[src/rtl/dffram_fifo_ctrl.sv]
// dffram_fifo_ctrl: first-word-fall-through FIFO built on the single port of
// a 128x32 DFFRAM macro. The controller gives one RAM access to each cycle.
// Reads that refill the output register take priority over writes. A
// one-word output register keeps the head word visible to the consumer.
// Total capacity is DEPTH+1 words: the RAM contents plus the output register.
//
// Optional feature: define DFFRAM_FIFO_BYPASS_EN to let a push into an empty
// FIFO go straight into the output register without touching the RAM.
// Without the macro, every word passes through the RAM, and a push reaches
// rd_valid three cycles later.
module dffram_fifo_ctrl #(
  parameter int AW     = 7,
  parameter int DATA_W = 32
) (
  input  logic                  CLK,
  input  logic                  RST,
  input  logic                  wr_valid,
  output logic                  wr_ready,
  input  logic [DATA_W-1:0]     wr_data,
  output logic                  rd_valid,
  input  logic                  rd_ready,
  output logic [DATA_W-1:0]     rd_data,
  output logic [AW:0]           count,
  output logic                  full,
  output logic [DATA_W/8-1:0]   ram_we,
  output logic                  ram_en,
  output logic [AW-1:0]         ram_a,
  output logic [DATA_W-1:0]     ram_di,
  input  logic [DATA_W-1:0]     ram_do
);

  // ram_cnt == DEPTH means that every RAM word is occupied
  localparam logic [AW:0] DEPTH_CNT = {1'b1, {AW{1'b0}}};

  logic [AW-1:0]     wptr;
  logic [AW-1:0]     rptr;
  logic [AW:0]       ram_cnt;
  logic              rd_pend;
  logic              out_valid;
  logic [DATA_W-1:0] out_reg;

  logic              pop;
  logic              push;
  logic              rd_issue;
  logic              bypass;
  logic              ram_wr;
  logic              ram_full;

  assign ram_full = (ram_cnt == DEPTH_CNT);

  // A pop frees the output register, so a refill read can be issued in the
  // same cycle. This makes the path rd_ready -> rd_issue -> wr_ready combinational.
  assign pop      = out_valid & rd_ready & ~RST;
  assign rd_issue = ~RST & (ram_cnt != '0) & ~rd_pend & (~out_valid | pop);
  assign wr_ready = ~RST & ~ram_full & ~rd_issue;
  assign push     = wr_valid & wr_ready;

`ifdef DFFRAM_FIFO_BYPASS_EN
  // An empty FIFO with a free output register takes the word directly
  assign bypass = push & (ram_cnt == '0) & ~rd_pend & (~out_valid | pop);
`else
  assign bypass = 1'b0;
`endif

  assign ram_wr = push & ~bypass;

  // Outputs are forced to zero while reset is held, before the registers clear
  assign rd_valid = out_valid & ~RST;
  assign rd_data  = RST ? '0 : out_reg;
  assign full     = ~RST & ram_full;
  assign count    = RST ? '0
                  : ram_cnt + {{AW{1'b0}}, rd_pend} + {{AW{1'b0}}, out_valid};

  // RAM port arbitration: a read issue wins, and an unused port is held at zero
  always_comb begin
    ram_en = 1'b0;
    ram_we = '0;
    ram_a  = '0;
    ram_di = '0;
    if (rd_issue) begin
      ram_en = 1'b1;
      ram_a  = rptr;
    end else if (ram_wr) begin
      ram_en = 1'b1;
      ram_we = '1;
      ram_a  = wptr;
      ram_di = wr_data;
    end
  end

  // Pointers, occupancy and read-in-flight flag
  always_ff @(posedge CLK) begin
    if (RST) begin
      wptr    <= '0;
      rptr    <= '0;
      ram_cnt <= '0;
      rd_pend <= 1'b0;
    end else begin
      if (ram_wr) begin
        wptr <= wptr + 1'b1;
      end
      if (rd_issue) begin
        rptr <= rptr + 1'b1;
      end
      // A read issue and a RAM write never share a cycle
      if (ram_wr) begin
        ram_cnt <= ram_cnt + 1'b1;
      end else if (rd_issue) begin
        ram_cnt <= ram_cnt - 1'b1;
      end
      rd_pend <= rd_issue;
    end
  end

  // Output register: fill from the RAM read, bypass load, or drain on pop.
  // Clearing rd_pend on reset discards any RAM read that is still in flight.
  always_ff @(posedge CLK) begin
    if (RST) begin
      out_valid <= 1'b0;
      out_reg   <= '0;
    end else if (rd_pend) begin
      out_reg   <= ram_do;
      out_valid <= 1'b1;
    end else if (bypass) begin
      out_reg   <= wr_data;
      out_valid <= 1'b1;
    end else if (pop) begin
      out_valid <= 1'b0;
    end
  end

endmodule
[config.mk]
export PLATFORM = ihp-sg13g2
export DESIGN_NAME = dffram_fifo_ctrl
export DESIGN_NICKNAME = d
export VERILOG_FILES = /design/src/rtl/dffram_fifo_ctrl.sv
export SDC_FILE = /design/constraint.sdc
export NUM_CORES = 1
export LEC_CHECK = 0
export BUFFER_PORTS_ARGS = -buffer_cell sg13g2_buf_4
export CAP_MARGIN = 0
export CORE_AREA = 18 18 130 133
export DETAILED_ROUTE_END_ITERATION = 8
export DIE_AREA = 0 0 148 151
export PLACE_DENSITY = 0.8
export SLEW_MARGIN = 20
export SYNTH_ARGS = -nofsm -noshare
export SYNTH_HDL_FRONTEND = slang
export SYNTH_SLANG_ARGS = --single-unit
export TNS_END_PERCENT = 10
[constraint.sdc]
create_clock -name CLK -period 2.4 [get_ports CLK]
set_input_delay 0.24 -clock CLK [delete_from_list [all_inputs] [get_ports CLK]]
set_output_delay 0.24 -clock CLK [all_outputs]
set_load 0.02 [all_outputs]
## Word-level counts from Yosys, hierarchy flattened

Cells that the tools add are included.

- Word-level logic and storage cells: 47
- Output and inout port bits: 87
- Bits of input ports: 68
- Register bits: 56

- Bitwise operators: 16
- $add $sub $neg: 6
- Mux-type cells: 15
- Reduce and logical (&&, ||, !) cells: 3
- Equality and inequality tests: 1

Operator list:

| operator | number |
|---|---|
| $mux W32 | 4 |
| $mux W8 | 3 |
| $add A8 B1 Y8 | 2 |
| $add A7 B1 Y7 const B | 2 |
| $mux W7 | 2 |
| $and A1 B1 Y1 | 10 |
| $add A8 B1 Y8 const B | 1 |
| $eq A8 B8 Y1 const B | 1 |
| $mux W4 | 2 |
| $reduce_bool A8 Y1 | 1 |
| $sub A8 B1 Y8 const B | 1 |
| $not A1 Y1 | 5 |
| $mux W1 | 4 |
| $reduce_bool A2 Y1 | 2 |
| $or A1 B1 Y1 | 1 |

## Longest topological paths before layout

Gate-level depths: netlist of the first run.

- Depth in word-level cells: 9
- Mapped depth: 9
- Gate-level depth less buffers: 5

## Least setup slack after synthesis of the first run

OpenSTA, ideal clock, no wires.

- Kind: reg-to-output
- Start point: register ram_cnt[3]
- End point: output ram_a[2]
- Buffers on the path: 3
- Required time: 2.160 ns
- Slack: 0.997 ns
- Data arrival time: 1.163 ns
- Stages on the path, launching flop included: 9
- Path through: dfrbpq_1 > nor4_2 > a221oi_1 > buf_4 > nor3_1 > buf_2 > buf_2 > a22oi_1 > inv_1

- Word-level cells in the longest chain between the ends: 9
- Elaborated cells on any way between the ends: 12
- Those cells by class: 1 x eq/ne; 2 x mux; 8 x bitwise; 1 x reduce/logical

RTL lines:

| item | line | source |
|---|---|---|
| start, declared | 37 | `logic [AW:0] ram_cnt;` |
| start signal, assigned | 107 | `ram_cnt <= ram_cnt + 1'b1;` |
| start signal, assigned | 109 | `ram_cnt <= ram_cnt - 1'b1;` |
| $reduce_bool A8 Y1 | 54 | `assign rd_issue = ~RST & (ram_cnt != '0) & ~rd_pend & (~out_valid \| pop);` |
| $and A1 B1 Y1 (3 in a row) | 54 |  |
| $not A1 Y1 | 55 | `assign wr_ready = ~RST & ~ram_full & ~rd_issue;` |
| $and A1 B1 Y1 | 55 |  |
| $and A1 B1 Y1 | 56 | `assign push = wr_valid & wr_ready;` |
| $mux W7 | 83 | `end else if (ram_wr) begin` |
| $mux W7 * | 80 | `if (rd_issue) begin` |
| end, declared | 27 | `output logic [AW-1:0] ram_a,` |

Every way passes the cells marked *; elsewhere a longest branch is shown, timed or not.

## Worst setup path in the final report of the first run

- Start point: register ram_cnt[3]
- End point: output ram_di[21]

- Word-level cells in the longest chain between the ends: 9
- Elaborated cells on any way between the ends: 12
- Those cells by class: 1 x eq/ne; 2 x mux; 8 x bitwise; 1 x reduce/logical

RTL lines:

| item | line | source |
|---|---|---|
| $reduce_bool A8 Y1 | 54 |  |
| $and A1 B1 Y1 (3 in a row) | 54 |  |
| $not A1 Y1 | 55 |  |
| $and A1 B1 Y1 | 55 |  |
| $and A1 B1 Y1 | 56 |  |
| $mux W32 | 83 |  |
| $mux W32 * | 80 |  |
| end, declared | 28 | `output logic [DATA_W-1:0] ram_di,` |

Marked as above.

==> out/results.md, run 1 <==
| Item | This run |
|---|---|
| Number of buffers created by CTS | 9 |
| Peak ir drop on the vdd network | 5.31 mV |
| Critical Path, Cell by Cell | nor4_2 > a221oi_1 > nor3_1 > buf_2 > buf_1 > and2_1 > buf_4 |
| Hold Crit Depth | 2 |
| TritonCTS clock tree | done |
| Maximum count of clock buffers along a single path | 2 |
| Clock latency on the worst-skew pair | 0.23 ns |
| Average routed wire per standard cell | 22.8 um |
| Number of inserted filler cells in the final layout | 613 |
| Count of unresolved DRC violations after routing | 0 |
| Number of gates resized after CTS | 0 |
| Hold violation count in the final report | 0 |
| Setup repair after global routing missed its margin | no |
| Count of boundary I/O pins | 155 |
| Path depth of the worst reg2reg path | 7 |
| Worst hold margin | 0.169 ns |
| Slew Limit Headroom | 83.7% |
| Signal arrival time at the worst endpoint | 1.85 ns |
| Combinational share of power | 40.7% |
| 1st-iter DRT viols | 179 |
| Result of the run | finished, final reports clean |
| Detailed-route wire length | 14500 um |
| Setup total negative slack | 0 ns |
| Number of placement rows | 30 |
| Die outline width | 148 um |
| Number of antenna violations at the first check in global routing | 0 |
| Total of flip-flops plus latches after synthesis | 56 |
| ANT cells | 0 |
| Clock skew after layout | 0.00859 ns |
| Maximum number of pins on one net before global-route repair | 9 |
| Worst-case hold path end point | ram_cnt[3] |
| Post-synthesis area per instance | 14.6 sq um |
| Number of max-slew violations in the final report | 0 |
| Setup Buffers After CTS | 0 |
| Fraction of layout instances using a drive strength above 1 | 26.8% |
| Fin crit share | 86.9% |
| Static Leakage | 0.302 uW |
| Slew @ Worst Pin | 0.409 ns |
| End of the worst register-to-register path | wptr[0] |
| Source of the worst register-to-register timing path | ram_cnt[3] |
| Clock transition at the register clock pins on the worst setup and hold paths after CTS | 0.05 ns |
| Post-route ant nets | 0 |
| Core Box Area | 0.0126 sq mm |
| Worst hold start | RST |
| Library cell contributing the largest single delay on the critical path | sg13g2_nor3_1 |
| Number of max-fanout violations in the final report | 0 |
| Fraction of power consumed by the clock network | 10.1% |
| Reg power frac | 49.2% |
| Reg2reg setup slack | 0.72 ns |
| Worst stage delay on the critical path | 0.38 ns |
| Final layout net count | 708 |
| Total Die Area | 0.0223 sq mm |
| Tapcells | 0 |
| Global placement routability congestion | 0.618 |
| First-pass iteration count of the detailed router | 4 |
| Type of the tightest min-delay check | in -> reg |
| Post-route non-filler standard cell count | 638 |
| Quantity of I/O buffers inserted on ports | 154 |
| Sequential share of the synthesized area | 45.3% |
| Effective utilization at floorplan | 48.0% |
| Overall power of the completed layout | 3270 uW |
| Setup CP Type | reg -> out |
| Max Clk Rate | 480 MHz |
| Switching power | 1000 uW |
| Biggest fanout along the worst timing path | 8 |
| Synthesized area | 0.00606 sq mm |
| Area growth syn-to-layout | 45.6% |
| Global routing usage summed across all routing layers | 9.00% |
| Number of flip-flops under the largest register name | 32 |
| Switch share | 30.7% |
| Count of buffering cells on the critical path with inverters included | 3 |
| Synth Instances | 415 |
| Number of warnings reported in the yosys synthesis log | 1 |
| Die span in y | 151 um |
| Vias per Instance | 5.16 |
| Worst setup margin | 0.315 ns |
| Number of clock sinks seen by CTS | 56 |
| Largest delay share family, worst path | simple AND/OR/NAND/NOR gates |
| Global-route wire length before repair | 22600 um |
| Vias in the first global route | 3359 |
| Count of endpoints failing setup in the final report | 0 |
| Remaining global-route overflow | 0 |
| Cell-internal power | 2270 uW |
| Setup slack at placement | 0.547 ns |
| Cell Pwr Density | 370 mW/mm^2 |
| Final critical delay including setup and external delays | 2.09 ns |
| Total vias in the final route | 3292 |
| Data required time of the critical path | 2.16 ns |
| Worst setup SP type | register |
| CTS hold repair buffers | 0 |
| Level count of the clock H-tree | 3 |
| Crit end category | output port |
| Maximum capacitance violations | 0 |
| Clk Tree Root Cell | sg13g2_buf_4 |
| Post-synth cell types | 35 |
| DP Wirelength | 12400 um |
| Placed cells | 629 |
-- power groups by stage --
stage / clock network, uW / logic (uW) / registers, uW
after CTS: 345 / 1330 / 1610
after floorplan: 0 / 864 / 1590
after detailed placement: 0 / 1320 / 1630
after global placement: 0 / 1300 / 1620
after global routing: 378 / 1450 / 1620
final: 331 / 1330 / 1610
-- cell families (layout without fill, tap and decap cells) --
family / after synthesis / after routing / synth area share [%]
other: 1 / 56 / 0.120
muxes: 5 / 5 / 1.50
AOI/OAI and AO/OA: 63 / 63 / 10.0
DFF: 56 / 56 / 45.3
buffers and inverters: 54 / 222 / 6.53
and+or+nand+nor: 218 / 218 / 32.2
xor gates and xnor gates: 18 / 18 / 4.31
-- cell usage in the layout, fill, tap and decap left out, types with 2 or more instances in the layout --
cell	netlist	routed
sg13g2_a22oi_1	9	9
sg13g2_nand2_1	73	73
sg13g2_dfrbpq_1	56	56
sg13g2_inv_1	20	20
sg13g2_a221oi_1	2	2
sg13g2_o21ai_1	7	7
sg13g2_nor4_1	3	3
sg13g2_mux2_1	5	5
sg13g2_nor2_1	24	24
sg13g2_nor2b_1	35	35
sg13g2_and2_1	37	37
sg13g2_and4_1	2	2
sg13g2_nand4_1	5	5
sg13g2_nor3_1	7	7
sg13g2_a21oi_1	43	43
sg13g2_and3_1	11	11
sg13g2_buf_1	22	37
sg13g2_tiehi	1	56
sg13g2_nand3_1	6	6
sg13g2_xnor2_1	12	12
sg13g2_buf_4	1	163
sg13g2_nand3b_1	2	2
sg13g2_a21o_1	2	2
sg13g2_nor4_2	3	3
sg13g2_or3_1	4	4
sg13g2_xor2_1	6	6
-- metrics by stage --
step / instance area, sq um / utilization [%]
after floorplan: 6460 / -
after global routing: 8820 / 69.8
final: 8820 / 69.8
after detailed placement: 8690 / 68.8
after global placement: 8690 / 68.8
after CTS: 8820 / 69.8
-- Yosys cell counts (all sizes together) --
master | n | area share (%)
a21o | 2 | 0.42
a21oi | 43 | 6.4
a221oi | 2 | 0.48
a22oi | 9 | 1.6
and2 | 37 | 5.5
and3 | 11 | 2.3
and4 | 2 | 0.48
buf | 33 | 4.6
dfrbpq | 56 | 45
inv | 21 | 1.9
mux2 | 5 | 1.5
nand2 | 73 | 8.7
nand2b | 2 | 0.39
nand3 | 6 | 0.90
nand3b | 2 | 0.42
nand4 | 5 | 0.90
nor2 | 24 | 2.9
nor2b | 35 | 5.2
nor3 | 8 | 1.3
nor4 | 6 | 1.6
o21ai | 7 | 1.0
or2 | 1 | 0.15
or3 | 4 | 0.84
or4 | 2 | 0.51
tiehi | 1 | 0.12
xnor2 | 12 | 2.9
xor2 | 6 | 1.4
-- worst max path at each step --
stage                     startpoint    endpoint  slack (ns)  cells past startpoint
after floorplan           ram_cnt[3]    ram_a[2]         1.0                      8
after global placement    ram_cnt[3]  ram_di[12]        0.68                      7
after detailed placement  ram_cnt[3]  ram_di[17]        0.55                      7
after CTS                 ram_cnt[3]  ram_di[17]        0.28                      7
after global routing      ram_cnt[3]  ram_di[12]        0.11                      7
final                     ram_cnt[3]  ram_di[21]        0.31                      7
-- final cells by class --
cell class,count,area [sq um],area share (%)
clock buffer,9,131,1.48
inverter,21,116,1.32
multi-input combinational,304,2910,33.0
sequential,56,2740,31.1
tie,56,406,4.61
timing repair buffer,192,2510,28.5
-- routing by layer --
layer	wire, um	GRT usage (%)	vias to the layer above	share of wire, %
Metal5	0	0	-	0
Metal4	451	0	0	3.1
Metal3	6370	13.4	78	44
Metal2	7700	24.1	1427	53
Metal1	-	-	1787	-
-- worst register-to-register path, stage delays in order, from the launching register on --
cell and delay [ns]:
sg13g2_dfrbpq_1 0.24, sg13g2_nor4_2 0.28, sg13g2_a221oi_1 0.17, sg13g2_nor3_1 0.38, sg13g2_buf_2 0.22, sg13g2_buf_1 0.14, sg13g2_xnor2_1 0.11, sg13g2_nor2_1 0.04
Power figures use the tool's default switching activity.
==> inputs of run 2 (changes only) <==
--- a/config.mk
+++ b/config.mk
@@ -7,10 +7,10 @@
 export LEC_CHECK = 0
 export BUFFER_PORTS_ARGS = -buffer_cell sg13g2_buf_4
 export CAP_MARGIN = 0
-export CORE_AREA = 18 18 130 133
+export CORE_AREA = 18 18 143 146
 export DETAILED_ROUTE_END_ITERATION = 8
-export DIE_AREA = 0 0 148 151
-export PLACE_DENSITY = 0.8
+export DIE_AREA = 0 0 161 164
+export PLACE_DENSITY = 0.66
 export SLEW_MARGIN = 20
 export SYNTH_ARGS = -nofsm -noshare
 export SYNTH_HDL_FRONTEND = slang
==> out/results.md, run 2 (synthesized netlist as in run 1, its figures left out) <==
| Item | This run |
|---|---|
| Core Box Area | 0.0155 sq mm |
| Biggest fanout along the worst timing path | 8 |
| Maximum count of clock buffers along a single path | 2 |
| CTS hold repair buffers | 0 |
| Number of gates resized after CTS | 0 |
| Final layout net count | 709 |
| Hold violation count in the final report | 0 |
| Level count of the clock H-tree | 3 |
| Count of endpoints failing setup in the final report | 0 |
| Leading cell type in the layout, fill and taps excluded | sg13g2_buf_4 |
| Quantity of I/O buffers inserted on ports | 154 |
| Die outline width | 161 um |
| Number of max-fanout violations in the final report | 0 |
| Cell Pwr Density | 368 mW/mm^2 |
| Worst hold start | ram_do[18] |
| Remaining global-route overflow | 0 |
| Post-route ant nets | 0 |
| Source of the worst register-to-register timing path | ram_cnt[3] |
| Number of antenna violations at the first check in global routing | 0 |
| Setup CP Type | reg -> out |
| Effective utilization at floorplan | 39.1% |
| Most frequent cells in the layout | 163 x sg13g2_buf_4, 73 x sg13g2_nand2_1, 56 x sg13g2_dfrbpq_1, 56 x sg13g2_tiehi, 43 x sg13g2_a21oi_1 |
| Setup repair after global routing missed its margin | no |
| Peak ir drop on the vdd network | 8.53 mV |
| Slew @ Worst Pin | 0.438 ns |
| Clock latency on the worst-skew pair | 0.23 ns |
| Metal3 routed WL | 7020 um |
| Area growth syn-to-layout | 45.7% |
| Signal arrival time at the worst endpoint | 1.94 ns |
| Number of buffers created by CTS | 9 |
| Vias in the first global route | 3446 |
| Slew Limit Headroom | 82.5% |
| Cell Area, Placed | 0.00870 sq mm |
| Metal4 wire length | 42 um |
| Max Clk Rate | 458 MHz |
| Overall power of the completed layout | 3250 uW |
| DP Wirelength | 12500 um |
| Clock skew after layout | 0.00523 ns |
| Clock transition at the register clock pins on the worst setup and hold paths after CTS | 0.05 ns |
| Global placement routability congestion | 0.611 |
| TritonCTS clock tree | done |
| Crit end category | output port |
| Clk Tree Root Cell | sg13g2_buf_4 |
| Tapcells | 0 |
| Sequential cell area in the final layout | 0.00274 sq mm |
| Maximum number of pins on one net before global-route repair | 9 |
| 1st-iter DRT viols | 131 |
| Final critical delay including setup and external delays | 2.18 ns |
| Fin crit share | 91.0% |
| Vias per Instance | 4.97 |
| Worst hold margin | 0.179 ns |
| Fraction of layout instances using a drive strength above 1 | 26.8% |
| First-pass iteration count of the detailed router | 4 |
| Total vias in the final route | 3174 |
| Number of inserted filler cells in the final layout | 866 |
| Average routed wire per standard cell | 22.7 um |
| Static Leakage | 0.475 uW |
| Count of boundary I/O pins | 155 |
| Detailed-route wire length | 14500 um |
| Finished layout cell area | 0.00883 sq mm |
| Worst-case hold path end point | out_reg[18] |
| Total Die Area | 0.0264 sq mm |
| Total area of multi-input combinational cells | 0.00291 sq mm |
| Hold Crit Depth | 3 |
| Post-route Metal2 wirelength | 7470 um |
| Worst setup SP type | register |
| Result of the run | finished, final reports clean |
| Number of flip-flops under the largest register name | 32 |
| ANT cells | 0 |
| Die span in y | 164 um |
| Global routing usage summed across all routing layers | 7.64% |
| Type of the tightest min-delay check | in -> reg |
| Number of placement rows | 33 |
| Global-route wire length before repair | 23000 um |
| Core Util, Final | 56.9% |
| Number of max-slew violations in the final report | 0 |
| Number of clock sinks seen by CTS | 56 |
| Maximum capacitance violations | 0 |
| Setup total negative slack | 0 ns |
| Count of unresolved DRC violations after routing | 0 |
| Setup Buffers After CTS | 0 |
| Data required time of the critical path | 2.16 ns |
| End of the worst register-to-register path | ram_cnt[0] |
| Path depth of the worst reg2reg path | 7 |
| Reg2reg setup slack | 0.69 ns |
[run 2: critical path: stages (launching register included)]
cell	delay, ns
sg13g2_dfrbpq_1	0.24
sg13g2_nor4_2	0.28
sg13g2_a221oi_1	0.16
sg13g2_nor3_1	0.40
sg13g2_buf_2	0.23
sg13g2_buf_1	0.16
sg13g2_and2_1	0.13
sg13g2_buf_4	0.11
[run 2: stage by stage]
step | cells | setup WS, ns
floorplan | 470 | 0.997
global placement | 630 | 0.530
detailed placement | 630 | 0.451
CTS | 639 | 0.180
global route | 639 | 0.0285
finish | 639 | 0.217
[run 2: power by group]
part,internal [uW],switching [uW]
sequential,1500,92.1
combinational,619,705
clock,139,192
total,2260,989
[run 2: area by class of cell]
type                       instances  share of cell area (%)
multi-input combinational        304                    33.0
sequential                        56                    31.1
timing repair buffer             193                    28.6
tie                               56                    4.60
clock buffer                       9                    1.48
inverter                          21                    1.32
[run 2: layer usage]
layer,track usage (%),vias to the layer above,part of all wire (%)
Metal1,-,1794,-
Metal2,18.6,1370,51
Metal3,12.7,10,48
Metal4,0,0,0.29
Metal5,0,-,0
[run 2: worst max-delay path by stage]
stage	slack, ns	depth (start not counted)	endpoint	startpoint
CTS	0.18	7	ram_di[28]	ram_cnt[3]
floorplan	1.0	8	ram_a[2]	ram_cnt[3]
global placement	0.53	7	ram_di[22]	ram_cnt[3]
finish	0.22	7	ram_di[28]	ram_cnt[3]
detailed placement	0.45	7	ram_di[28]	ram_cnt[3]
global route	0.03	7	ram_di[28]	ram_cnt[3]
==> inputs of run 3 (changes only) <==
--- a/config.mk
+++ b/config.mk
@@ -5,12 +5,14 @@
 export SDC_FILE = /design/constraint.sdc
 export NUM_CORES = 1
 export LEC_CHECK = 0
+export ABC_AREA = 1
 export BUFFER_PORTS_ARGS = -buffer_cell sg13g2_buf_4
 export CAP_MARGIN = 0
-export CORE_AREA = 18 18 143 146
+export CORE_AREA = 18 18 141 144
+export CTS_BUF_LIST = sg13g2_buf_16
 export DETAILED_ROUTE_END_ITERATION = 8
-export DIE_AREA = 0 0 161 164
-export PLACE_DENSITY = 0.66
+export DIE_AREA = 0 0 159 162
+export PLACE_DENSITY = 0.67
 export SLEW_MARGIN = 20
 export SYNTH_ARGS = -nofsm -noshare
 export SYNTH_HDL_FRONTEND = slang
==> out/results.md, run 3 <==
| Item | This run |
|---|---|
| Count of unresolved DRC violations after routing | 0 |
| Maximum capacitance violations | 0 |
| Setup Buffers After CTS | 0 |
| Leading cell type in the layout, fill and taps excluded | sg13g2_buf_4 |
| Number of gates resized after CTS | 0 |
| Number of flip-flops under the largest register name | 32 |
| Vias per Instance | 4.98 |
| Clk Tree Root Cell | sg13g2_buf_16 |
| Setup CP Type | reg -> out |
| Remaining global-route overflow | 0 |
| Worst setup margin | 0.362 ns |
| Result of the run | finished, final reports clean |
| Quantity of I/O buffers inserted on ports | 154 |
| Data required time of the critical path | 2.16 ns |
| Overall power of the completed layout | 3820 uW |
| Setup slack at placement | 0.412 ns |
| First-pass iteration count of the detailed router | 4 |
| Crit end category | output port |
| Setup repair after global routing missed its margin | no |
| Fin crit share | 84.9% |
| CTS hold repair buffers | 0 |
| Number of antenna violations at the first check in global routing | 0 |
| Number of cells on the critical path | 11 |
| Effective utilization at floorplan | 38.6% |
| Worst setup SP type | register |
| TritonCTS clock tree | done |
| Maximum number of pins on one net before global-route repair | 9 |
| Global routing usage summed across all routing layers | 7.67% |
| Area growth syn-to-layout | 52.2% |
| Level count of the clock H-tree | 3 |
| Post-synthesis area per instance | 13.6 sq um |
| Final critical delay including setup and external delays | 2.04 ns |
| Clock skew after layout | 0.00281 ns |
| Number of inserted filler cells in the final layout | 868 |
| Die outline width | 159 um |
| Biggest fanout along the worst timing path | 8 |
| Library cell appearing most often on the critical path | sg13g2_buf_1 |
| Worst stage delay on the critical path | 0.28 ns |
| Setup total negative slack | 0 ns |
| 1st-iter DRT viols | 133 |
| Core Box Area | 0.0153 sq mm |
| Sequential share of the synthesized area | 46.6% |
| Synthesized area | 0.00589 sq mm |
| Average routed wire per standard cell | 21.7 um |
| Critical Path, Cell by Cell | nor2_2 > nand2_2 > nor2_1 > nand2_1 > nand2_2 > nand3_1 > buf_1 > buf_1 > buf_1 > nor2b_1 > buf_4 |
| Most instantiated flip-flop cell in the synthesis netlist | sg13g2_dfrbpq_1 |
| Max Clk Rate | 491 MHz |
| Maximum count of clock buffers along a single path | 2 |
| Largest delay share family, worst path | simple AND/OR/NAND/NOR gates |
| Final layout net count | 730 |
| ANT cells | 0 |
| Sequential cell area in the final layout | 0.00274 sq mm |
| Detailed-route wire length | 14300 um |
| Signal arrival time at the worst endpoint | 1.80 ns |
| Number of placement rows | 33 |
| Cell Area, Placed | 0.00855 sq mm |
| Tapcells | 0 |
| Total area of multi-input combinational cells | 0.00251 sq mm |
| Die span in y | 162 um |
| Static Leakage | 0.458 uW |
| Number of max-fanout violations in the final report | 0 |
| Most common cell in the synthesized netlist | sg13g2_nor2_1 |
| Global placement routability congestion | 0.544 |
| Type of the tightest min-delay check | in -> reg |
| Number of max-slew violations in the final report | 0 |
| Finished layout cell area | 0.00896 sq mm |
| Top cell types by occurrence after synthesis | 61 x sg13g2_nor2_1, 60 x sg13g2_inv_1, 56 x sg13g2_dfrbpq_1, 52 x sg13g2_o21ai_1, 49 x sg13g2_a21oi_1 |
| Number of warnings reported in the yosys synthesis log | 1 |
| Count of buffering cells on the critical path with inverters included | 4 |
| Most frequent cells in the layout | 154 x sg13g2_buf_4, 61 x sg13g2_nor2_1, 60 x sg13g2_inv_1 |
| Total of flip-flops plus latches after synthesis | 56 |
| Post-route ant nets | 0 |
| Fraction of layout instances using a drive strength above 1 | 28.5% |
| Count of endpoints failing setup in the final report | 0 |
| Count of boundary I/O pins | 155 |
| Slew Limit Headroom | 87.6% |
| Peak ir drop on the vdd network | 5.53 mV |
| Top cells by area in the synthesized netlist | sg13g2_dfrbpq_1 47%, sg13g2_o21ai_1 8.0%, sg13g2_a21oi_1 7.6% |
| DP Wirelength | 12200 um |
| Number of buffers created by CTS | 9 |
| Slew @ Worst Pin | 0.312 ns |
| Path depth of the worst reg2reg path | 14 |
| Hold Crit Depth | 2 |
| Total vias in the final route | 3287 |
| Library cell contributing the largest single delay on the critical path | sg13g2_nand3_1 |
| Synth Instances | 434 |
| Hold violation count in the final report | 0 |
| Number of clock sinks seen by CTS | 56 |
| Clock transition at the register clock pins on the worst setup and hold paths after CTS | 0.02 ns |
| Vias in the first global route | 3410 |
| Share of the synthesized area in the top cell type | 46.6% |
| Total Die Area | 0.0258 sq mm |
| Cell accounting for the most synthesized area | sg13g2_dfrbpq_1 |
| Clock latency on the worst-skew pair | 0.16 ns |
| Post-synth cell types | 25 |
| Cell Pwr Density | 426 mW/mm^2 |
| Global-route wire length before repair | 22700 um |
run 3: cell count changes after synthesis, moves of 10 or more:
cell            change
sg13g2_and3_1      -10
sg13g2_o21ai_1     +45
sg13g2_inv_1       +40
sg13g2_and2_1      -34
sg13g2_nor2_1      +37
sg13g2_nor3_1      +11
sg13g2_nand2_1     -45
run 3: cells by family (layout without fill, tap and decap cells):
| family | Yosys count | count (layout) | synth area share [%] |
|---|---|---|---|
| AND/OR/NAND/NOR | 172 | 172 | 24.7 |
| other | 1 | 56 | 0.123 |
| XOR/XNOR | 10 | 10 | 2.47 |
| flip-flops | 56 | 56 | 46.6 |
| AO/OA/AOI/OAI | 101 | 101 | 15.6 |
| buffers and inverters | 94 | 265 | 10.6 |
run 3: layout make-up:
class | instances | share of cell area [%]
clock buffers | 9 | 4.56
inverters | 66 | 4.34
multi-input cells | 283 | 28.1
flip-flops and latches | 56 | 30.6
tie cells | 56 | 4.54
repair buffers | 190 | 27.9
run 3: path summary, 6_finish.rpt:
check	startpoint	endpoint	slack (ns)
worst max register to register	ram_cnt[4]	ram_cnt[6]	0.46
worst min-delay path	RST	ram_cnt[6]	0.24
worst min register to register	out_reg[3]	out_reg[3]	0.29
worst max-delay path	ram_cnt[4]	ram_di[30]	0.36
run 3: metrics by stage:
stage	cells	hold slack [ns]	util, %
2_1_floorplan	489	0.268	-
3_3_place_gp	651	0.284	56.0
3_5_place_dp	651	0.289	56.0
4_1_cts	660	0.232	58.7
5_1_grt	660	0.241	58.7
6_report	660	0.241	58.7
run 3: layer usage:
layer	wire [um]	vias up	global-route usage, %
Metal3	5870	27	11.3
Metal1	-	1801	-
Metal5	0	-	0
Metal2	8220	1459	20.7
Metal4	241	0	0
run 3: power by group:
part	total [uW]	switching, uW	internal, uW
clock	813	267	545
combinational	1280	735	548
sequential	1720	92.2	1630
